--- config.mk ---
export PLATFORM = ihp-sg13g2
export DESIGN_NAME = dffram_host_if
export DESIGN_NICKNAME = d
export VERILOG_FILES = /design/src/rtl/dffram_host_if.sv
export SDC_FILE = /design/constraint.sdc
export NUM_CORES = 1
export LEC_CHECK = 0
export ABC_AREA = 1
export BUFFER_PORTS_ARGS = -buffer_cell sg13g2_buf_2
export CORE_ASPECT_RATIO = 0.75
export CORE_MARGIN = 25
export CORE_UTILIZATION = 38
export DETAILED_ROUTE_END_ITERATION = 10
export PLACE_DENSITY_LB_ADDON = 0.15
export SETUP_SLACK_MARGIN = 0.3
export SYNTH_ARGS = -nofsm -noshare
export SYNTH_HDL_FRONTEND = slang
export SYNTH_SLANG_ARGS = --single-unit
--- constraint.sdc ---
create_clock -name clk_i -period 1.1 [get_ports clk_i]
set_input_delay 0.11 -clock clk_i [delete_from_list [all_inputs] [get_ports clk_i]]
set_output_delay 0.11 -clock clk_i [all_outputs]
set_load 0.005 [all_outputs]
--- src/rtl/dffram_host_if.sv ---
// rtl/dffram_host_if.sv - Ibex-style data-bus front end and zeroize sequencer for the single-port DFFRAM macro.
// Optional: DFFRAM_HOST_INIT_ON_RESET_EN starts a full zeroize on reset release.
module dffram_host_if #(
   parameter int          AW        = 12,
   parameter logic [31:0] BASE_ADDR = 32'h1000_0000
) (
   input  logic          clk_i,
   input  logic          rst_i,
   input  logic          req_i,
   output logic          gnt_o,
   input  logic          we_i,
   input  logic [3:0]    be_i,
   input  logic [31:0]   addr_i,
   input  logic [31:0]   wdata_i,
   output logic          rvalid_o,
   output logic [31:0]   rdata_o,
   output logic          err_o,
   input  logic          init_i,
   output logic          init_busy_o,
   output logic          init_done_o,
   output logic          ram_en_o,
   output logic [3:0]    ram_we_o,
   output logic [31:0]   ram_di_o,
   output logic [AW-1:0] ram_a_o,
   input  logic [31:0]   ram_do_i
);

   typedef enum logic {IDLE, INIT} state_t;

`ifdef DFFRAM_HOST_INIT_ON_RESET_EN
   localparam state_t RST_STATE = INIT;
`else
   localparam state_t RST_STATE = IDLE;
`endif

   state_t        state_q, state_d;
   logic [AW-1:0] cnt_q, cnt_d;
   logic          rvalid_q, rvalid_d;
   logic          err_q, err_d;
   logic          rd_q, rd_d;
   logic          done_q, done_d;

   logic          in_range;
   logic          gnt;
   logic          en;
   logic [3:0]    we;
   logic [31:0]   di;
   logic [AW-1:0] a;
   logic          unused_addr_lsb;

   assign in_range        = (addr_i[31:AW+2] == BASE_ADDR[31:AW+2]);
   assign unused_addr_lsb = ^addr_i[1:0];

   always_comb begin
      state_d  = state_q;
      cnt_d    = cnt_q;
      rvalid_d = 1'b0;
      err_d    = 1'b0;
      rd_d     = 1'b0;
      done_d   = 1'b0;
      gnt      = 1'b0;
      en       = 1'b0;
      we       = 4'h0;
      di       = 32'h0;
      a        = '0;
      case (state_q)
         IDLE: begin
            // A zeroize request wins over a same-cycle bus request.
            if (init_i) begin
               state_d = INIT;
            end else if (req_i) begin
               gnt      = 1'b1;
               rvalid_d = 1'b1;
               if (in_range) begin
                  en   = 1'b1;
                  a    = addr_i[AW+1:2];
                  we   = we_i ? be_i : 4'h0;
                  di   = wdata_i;
                  rd_d = ~we_i;
               end else begin
                  err_d = 1'b1;
               end
            end
         end
         INIT: begin
            en    = 1'b1;
            we    = 4'hF;
            a     = cnt_q;
            cnt_d = cnt_q + 1'b1;
            if (cnt_q == {AW{1'b1}}) begin
               state_d = IDLE;
               done_d  = 1'b1;
            end
         end
         default: state_d = IDLE;
      endcase
   end

   always_ff @(posedge clk_i or posedge rst_i) begin
      if (rst_i) begin
         state_q  <= RST_STATE;
         cnt_q    <= '0;
         rvalid_q <= 1'b0;
         err_q    <= 1'b0;
         rd_q     <= 1'b0;
         done_q   <= 1'b0;
      end else begin
         state_q  <= state_d;
         cnt_q    <= cnt_d;
         rvalid_q <= rvalid_d;
         err_q    <= err_d;
         rd_q     <= rd_d;
         done_q   <= done_d;
      end
   end

   // Combinational strobes are forced quiet while reset is held so the macro never sees a stray write.
   assign gnt_o       = gnt & ~rst_i;
   assign ram_en_o    = en & ~rst_i;
   assign ram_we_o    = rst_i ? 4'h0 : we;
   assign ram_di_o    = rst_i ? 32'h0 : di;
   assign ram_a_o     = rst_i ? '0 : a;
   assign init_busy_o = (state_q == INIT) & ~rst_i;
   assign init_done_o = done_q;
   assign rvalid_o    = rvalid_q;
   assign err_o       = err_q;
   assign rdata_o     = (rvalid_q && rd_q) ? ram_do_i : 32'h0;

endmodule

* After elaboration in Yosys (flattened, before gate mapping)
Cells that the tools add are included.
Cells by class: add/subtract/negate cells 1, $mul 0, divide/modulo/power cells 0, order comparisons 0, eq/ne operators 2, shifts and indexed selects 0, muxes and demuxes 37, bitwise operators 6, reduce and logical (&&, ||, !) cells 1
Operator list (number):
- $mux W32 | 6
- $mux W12 | 4
- $pmux W12 S2 | 1
- $mux W4 | 5
- $eq A18 B15 Y1 const B | 1
- $mux W1 | 18
- $add A12 B1 Y12 const B | 1
- $eq A12 B12 Y1 const B | 1
- $pmux W4 S2 | 1
- $pmux W1 S2 | 2
- $and A1 B1 Y1 | 3
- $not A1 Y1 | 3
- $logic_and A1 B1 Y1 | 1
Storage, ports and cells: bits in registers 17, latch bits 0, memory bits (writable) 0, ROM bits 0, input bits 105, output and inout port bits 86, word-level logic and storage cells 53, memories kept 0

* Depth between registers and ports, before layout
Gate-level depths: netlist of run 1.
depth in word-level cells 6, depth in mapped cells 9, depth with buffers taken out 8

* Worst setup path after synthesis of run 1
Ideal clock, no wire load.
kind reg2reg, start point reg cnt_q[4], end point reg state_q, library setup time 0.118 ns, data arrival time 0.738 ns, required time 0.982 ns, slack 0.245 ns, cell stages (with the launch flop) 8, buffers on the path 0, period minus slack after synthesis 0.855 ns, path through dfrbpq_1 nand2_1 nor3_2 nand2_1 nor3_2 nand2_2 nor2_2 nor2b_1
Between the ends: longest elaborated chain between the ends 3
Ends and longest elaborated chain:
- from (decl) | line 37 | logic [AW-1:0] cnt_q, cnt_d;
- from (signal assigned) | line 109 | cnt_q <= cnt_d;
- $eq A12 B12 Y1 | line 90 | if (cnt_q == {AW{1'b1}}) begin
- $mux W1 | line 90
- $pmux W1 S2 | line 66 | case (state_q)
- via state_d | line 36 | state_t state_q, state_d;
- to (signal assigned) | line 108 | state_q <= state_d;
- to (decl) | line 36
The timed path passes the listed nets, and every way through them passes these cells. A chain may end at the register's enable or synchronous reset.

* Worst setup path in the final report of run 1
start point reg state_q, end point reg rvalid_q (netlist: rvalid_o)
Between the ends: longest elaborated chain between the ends 1
Ends and longest elaborated chain:
- $mux W1
- via gnt | line 44 | logic gnt;
- to (signal assigned) | line 110 | rvalid_q <= rvalid_d;
- to (decl) | line 38 | logic rvalid_q, rvalid_d;
The timed path passes the listed nets, and every way through them passes these cells.

==> impl_metrics.py, run 1 <==
metrics = {
    "timing": {
        "fin_ws_ns": -0.0418,
        "worst_clock_skew_ns": 0.00562,
        "slew_viol_final": 0,
        "rsz0062_at_grt": "yes",
        "finalCriticalPeriod_ns": 1.14,
        "slew_headroom_pct": 91.6,
        "min_period_over_period_pct": 104,
        "final-setup-viol-count": 37,
        "drv_fanout": 0,
        "fmax_ghz": 0.876,
        "tightestPinTransition_ns": 0.211,
        "whs_ns": 0.0817,
        "hold_viol": 0,
    },
    "global_routing": {
        "grt_max_degree": 9,
        "grt_pass1_vias": 2378,
        "gr-total-overflow": 0,
        "antenna_found_initial": 0,
        "track_usage_pct": 8.88,
        "grt_pass1_wl_mm": 17.8,
    },
    "cells_and_area": {
        "fin_cells": 487,
        "layout-drive-gt1-share_pct": 61.8,
        "final_nets": 591,
        "n_antenna_cell": 0,
        "area_delta_synth_final_pct": 106,
    },
    "synthesis": {
        "synthTopCellsByCount": "nand2_1, nor2b_1, and3_1, nand3_1, dfrbpq_1",
        "synth_seq_cells": 17,
        "yosysMostFrequentCell": "nand2_1",
        "ys_top_cells_by_area": "dfrbpq_1, and3_1, nor2b_1, nand2_1, nand3_1",
        "synth_top_area_share_pct": 29.1,
        "yosysWarnings": 1,
        "yosys.area.top_type": "dfrbpq_1",
        "syn_area_um2": 2860,
        "ys.flop_type": "dfrbpq_1",
        "ys_seq_area_share_pct": 29.1,
        "syn_inst": 218,
        "ys_types": 26,
        "synth.avg_cell_area_um2": 13.1,
        "syn_nets": 323,
    },
    "status": {
        "violations": "negative setup slack",
        "outcome": "finished with violations",
    },
    "clock_tree": {
        "cts_htree_levels": 2,
        "numCtsBuffers": 5,
        "clk_pin_slew_ns": 0.04,
        "clockRootBuffer": "buf_4",
        "cts_tree": "done",
        "cts.sinks": 17,
        "clockBufferDepth": 2,
        "clock_latency_ns": 0.19,
    },
    "worst_hold_path": {
        "min_path_cells": 2,
        "hold_end": "rd_q",
        "min-delay-start": "we_i",
        "hold_class": "in -> reg",
    },
    "die": {
        "die_y_um": 125,
        "io_pins": 191,
        "nWellTaps": 0,
        "die_area_um2": 18800,
        "num_rows": 19,
        "core_area_um2": 7140,
        "die_x_um": 150,
        "initial_core_util_pct": 40.1,
    },
    "setup_path": {
        "cpMostUsedCell": "buf_1",
        "worstPathArrival_ns": 1.21,
        "crit_path_end_kind": "flip-flop",
        "required_ns": 1.17,
        "reg2reg_to": "rvalid_o",
        "startpoint_type": "flip-flop",
        "critPathMaxFanout": 3,
        "cp_top_family": "buffers and inverters",
        "reg2reg_depth": 13,
        "path_cells": "inv_4, nand2b_2, nor2_2, buf_1, buf_1, buf_1, buf_1, buf_1, buf_1, buf_1, buf_1, buf_1, buf_1",
        "regToRegSetupSlack_ns": -0.04,
        "critPathKind": "reg -> reg",
        "r2r-start": "state_q",
        "max_stage_delay_ns": 0.20,
        "cp_num_buf_inv": 11,
        "slowest_stage": "dfrbpq_2",
    },
    "job": {
        "cap_viol_max_count": 0,
    },
    "route": {
        "vias_per_cell": 4.84,
        "routed-via-count": 2356,
        "routed_wl_mm": 13.9,
        "wl_per_cell_um": 28.5,
        "drc": 0,
        "ant_nets": 0,
        "dr.pass1.iters": 4,
        "drt-initial-drc-count": 98,
    },
    "pwr": {
        "p_per_area_nw_per_um2": 236,
        "leakagePower_nw": 149,
        "ir_worst_vdd_mv": 6.20,
    },
    "placed_design": {
        "dp_hpwl_mm": 10.4,
        "place_congestion": 0.652,
        "port_buffers": 188,
        "dp.cells": 415,
        "pre_cts_slack_ns": -0.00332,
    },
}
[kinds of logic after synthesis]
group	share of synthesized area (%)
buf+inv	11.6
xor+xnor	3.55
flops	29.1
compound gates	1.27
simple gates	54.5
[stage by stage]
stage | setup TNS (ns) | power, mW | util [%] | instance area [um^2]
after detailed placement | -0.00332 | 1.02 | 64.3 | 4590
final | -0.516 | 1.39 | 82.5 | 5890
after global placement | 0 | 1.02 | 64.3 | 4590
after floorplan | 0 | 0.880 | - | 2900
after global routing | -3.15 | 1.43 | 82.5 | 5890
after CTS | 0 | 1.37 | 76.7 | 5470
[final cells by class]
class,count,area [um^2]
clock buffer,5,72.6
sequential,17,849
inverter,15,99.8
timing repair buffer,274,3010
clock inverter,3,16.3
fill,268,1250
multi-input combinational,173,1840
[layout by cell type (no fill, tap or decap), types with 4 or more instances in the layout]
cell type	netlist	routed
and3_1	32	32
buf_1	7	50
buf_16	3	9
buf_2	1	195
buf_4	0	5
buf_8	2	20
dfrbpq_1	17	8
dfrbpq_2	0	9
inv_1	13	12
inv_2	1	4
nand2_1	41	32
nand2_2	3	12
nand3_1	18	18
nor2_1	9	5
nor2_2	12	16
nor2b_1	35	15
nor2b_2	3	23
nor3_2	2	4
xnor2_1	5	5
[worst max-delay path by stage]
stage / start / end / slack, ns / cells after the start
after floorplan: addr_i[27] / ram_di_o[10] / 0.26 / 8
after global placement: addr_i[27] / ram_di_o[2] / 0.02 / 10
after CTS: state_q / ram_a_o[6] / 0.001 / 9
after detailed placement: addr_i[27] / ram_di_o[5] / -0.003 / 10
after global routing: state_q / ram_a_o[6] / -0.12 / 9
final: state_q / rvalid_o / -0.04 / 13
[per-layer routing]
| metal | vias to the layer above | track usage [%] | wire [um] |
|---|---|---|---|
| Metal4 | 0 | 0.121 | 433 |
| Metal5 | - | 0 | 0 |
| Metal1 | 1254 | - | - |
| Metal2 | 1050 | 22.3 | 7400 |
| Metal3 | 52 | 14.0 | 6030 |
[state kept, by name, summed over array words and instances, names as in the netlist]
signal / cells
cnt_q: 12
err_o: 1
init_done_o: 1
rd_q: 1
rvalid_o: 1
state_q: 1
[what timing repair did]
action,4_1_cts,5_1_grt
hold buffers,0,0
hold endpoints to repair,0,0
pin swaps,26,13
setup buffers,55,9
gates resized for setup,51,50
endpoints found under the setup margin,92,97
[power by group]
part	total [mW]	internal, mW	switching, mW
logic	0.240	0.168	0.0719
clock network	0.330	0.175	0.155
registers	0.819	0.819	0
Note: power is estimated with default switching activity, not from simulation.
==> run 2: changes to the inputs <==
--- a/config.mk
+++ b/config.mk
@@ -11,6 +11,7 @@
 export CORE_MARGIN = 25
 export CORE_UTILIZATION = 38
 export DETAILED_ROUTE_END_ITERATION = 10
+export MAX_ROUTING_LAYER = Metal4
 export PLACE_DENSITY_LB_ADDON = 0.15
 export SETUP_SLACK_MARGIN = 0.3
 export SYNTH_ARGS = -nofsm -noshare
==> run 2 against run 1 <==
The run still ends with negative setup slack unresolved. Flip-flop and latch count did not move. Clock skew fell by 0.00061 ns. Total power is essentially flat. Via count up 1.6%. Register-to-register slack hardly changed. Routed wire length about the same. Largest power group unchanged.
==> impl_metrics.py, run 2 (synthesis results as in run 1) <==
metrics = {
    "cells_and_area": {
        "layout-drive-gt1-share_pct": 61.8,
        "layout_common_cells": "buf_2, buf_1, nand2_1, and3_1, nor2b_2",
        "final_common_cell": "buf_2",
        "final_nets": 591,
        "area_delta_synth_final_pct": 106,
        "fillers": 268,
        "max_flop_register": "cnt_q",
        "n_antenna_cell": 0,
        "largest_register_ffs": 12,
        "fin_cells": 487,
    },
    "timing": {
        "slew_viol_final": 0,
        "min_period_over_period_pct": 103,
        "rsz0062_at_grt": "yes",
        "finalCriticalPeriod_ns": 1.14,
        "finalSetupTns_ns": -0.401,
        "fmax_ghz": 0.880,
        "fin_ws_ns": -0.0366,
        "tightestPinTransition_ns": 0.210,
        "worst_clock_skew_ns": 0.00501,
        "drv_fanout": 0,
        "hold_viol": 0,
        "final-setup-viol-count": 36,
        "whs_ns": 0.0838,
        "slew_headroom_pct": 91.6,
    },
    "global_routing": {
        "grt_max_degree": 9,
        "gr-usage-metal2_pct": 22.3,
        "grt_pass1_wl_mm": 17.8,
        "use_metal3_pct": 13.9,
        "globalRoutemetal4Util_pct": 0.121,
        "track_usage_pct": 12.3,
        "grt_pass1_vias": 2391,
        "gr-total-overflow": 0,
        "antenna_found_initial": 0,
        "grt.busiest_layer": "Metal2",
    },
    "setup_path": {
        "cp_top_family": "buffers and inverters",
        "crit_path_end_kind": "flip-flop",
        "critPathKind": "reg -> reg",
        "r2r-start": "state_q",
        "worstPathArrival_ns": 1.21,
        "required_ns": 1.17,
        "path_cells": "inv_4, nand2b_2, nor2_2, buf_1, buf_1, buf_1, buf_1, buf_1, buf_1, buf_1, buf_1, buf_1, buf_1",
        "critPathMaxFanout": 3,
        "max_stage_delay_ns": 0.20,
        "cpMostUsedCell": "buf_1",
        "cp_num_buf_inv": 11,
        "startpoint_type": "flip-flop",
        "cp-startpoint": "state_q",
        "slowest_stage": "dfrbpq_2",
    },
    "status": {
        "violations": "negative setup slack",
        "outcome": "finished with violations",
    },
    "placed_design": {
        "port_buffers": 188,
        "dp.cells": 415,
        "dp_hpwl_mm": 10.4,
        "place_congestion": 0.802,
    },
    "clock_tree": {
        "cts_tree": "done",
        "clk_pin_slew_ns": 0.04,
        "cts.sinks": 17,
        "cts_htree_levels": 2,
        "clock_latency_ns": 0.19,
        "clockBufferDepth": 2,
        "cts_hold_buf": 0,
        "clockRootBuffer": "buf_4",
        "numCtsBuffers": 5,
    },
    "route": {
        "wl_per_cell_um": 28.5,
        "wl_metal2_mm": 7.61,
        "ant_nets": 0,
        "routed_wl_mm": 13.9,
        "drt-initial-drc-count": 116,
        "wl_metal4_um": 230,
        "drc": 0,
        "wl_metal3_mm": 6.03,
        "dr.pass1.iters": 4,
        "routed-via-count": 2394,
        "vias_per_cell": 4.92,
    },
    "die": {
        "die_area_um2": 18800,
        "nWellTaps": 0,
        "initial_core_util_pct": 40.1,
        "io_pins": 191,
        "core_area_um2": 7140,
        "die_x_um": 150,
        "num_rows": 19,
        "die_y_um": 125,
    },
    "pwr": {
        "ir_worst_vdd_mv": 6.20,
        "leakagePower_nw": 149,
        "p_per_area_nw_per_um2": 236,
    },
    "job": {
        "cap_viol_max_count": 0,
    },
    "worst_hold_path": {
        "min-delay-start": "we_i",
        "hold_class": "in -> reg",
    },
}
run 2: cell counts in the layout (fill, tap and decap cells not counted):
No cell type changed its count.
run 2: what timing repair did:
action | CTS | global route
resized for setup | 51 | 50
endpoints found under the hold margin | 0 | 0
pin swaps | 26 | 13
endpoints found under the setup margin | 92 | 97
setup buffers | 55 | 9
run 2: power breakdown:
group | internal [mW] | total, mW | switching, mW
Clock | 0.175 | 0.329 | 0.154
Sequential | 0.819 | 0.819 | 0
Combinational | 0.168 | 0.240 | 0.0721
Total | 1.16 | 1.39 | 0.226
run 2: metal layers:
| layer | up-vias | part of all wire, % |
|---|---|---|
| Metal2 | 1083 | 55 |
| Metal4 | 0 | 1.7 |
| Metal5 | - | 0 |
| Metal3 | 58 | 43 |
| Metal1 | 1253 | - |
run 2: worst paths after layout:
| path | endpoint | slack [ns] | cells past startpoint |
|---|---|---|---|
| max reg2reg | rvalid_o | -0.04 | 13 |
| min reg2reg | cnt_q[0] | 0.29 | 1 |
| min in group asynchronous | state_q | 0.24 | 2 |
| min | rd_q | 0.08 | 2 |
| max in group asynchronous | cnt_q[3] | 0.57 | 3 |
| max | rvalid_o | -0.04 | 13 |
run 2: layout make-up:
class	instances	area, um^2	area share (%)
timing repair buffer	274	3010	51.2
multi-input combinational	173	1840	31.2
inverter	15	99.8	1.70
clock buffer	5	72.6	1.23
sequential	17	849	14.4
clock inverter	3	16.3	0.277
run 2: worst reg2reg max path, stage by stage (launching register included):
cell and delay (ns):
dfrbpq_2 0.20, inv_4 0.03, nand2b_2 0.05, nor2_2 0.07, buf_1 0.08, buf_1 0.06, buf_1 0.07, buf_1 0.08
buf_1 0.07, buf_1 0.07, buf_1 0.06, buf_1 0.06, buf_1 0.06, buf_1 0.06
run 2: through the flow:
stage | power, mW | cell area [um^2] | utilization, % | setup slack [ns]
final | 1.39 | 5890 | 82.5 | -0.0366
after global routing | 1.43 | 5890 | 82.5 | -0.118
after CTS | 1.37 | 5470 | 76.7 | 0.00123
after detailed placement | 1.02 | 4590 | 64.3 | -0.00332
after global placement | 1.02 | 4590 | 64.3 | 0.0165
after floorplan | 0.880 | 2900 | - | 0.260
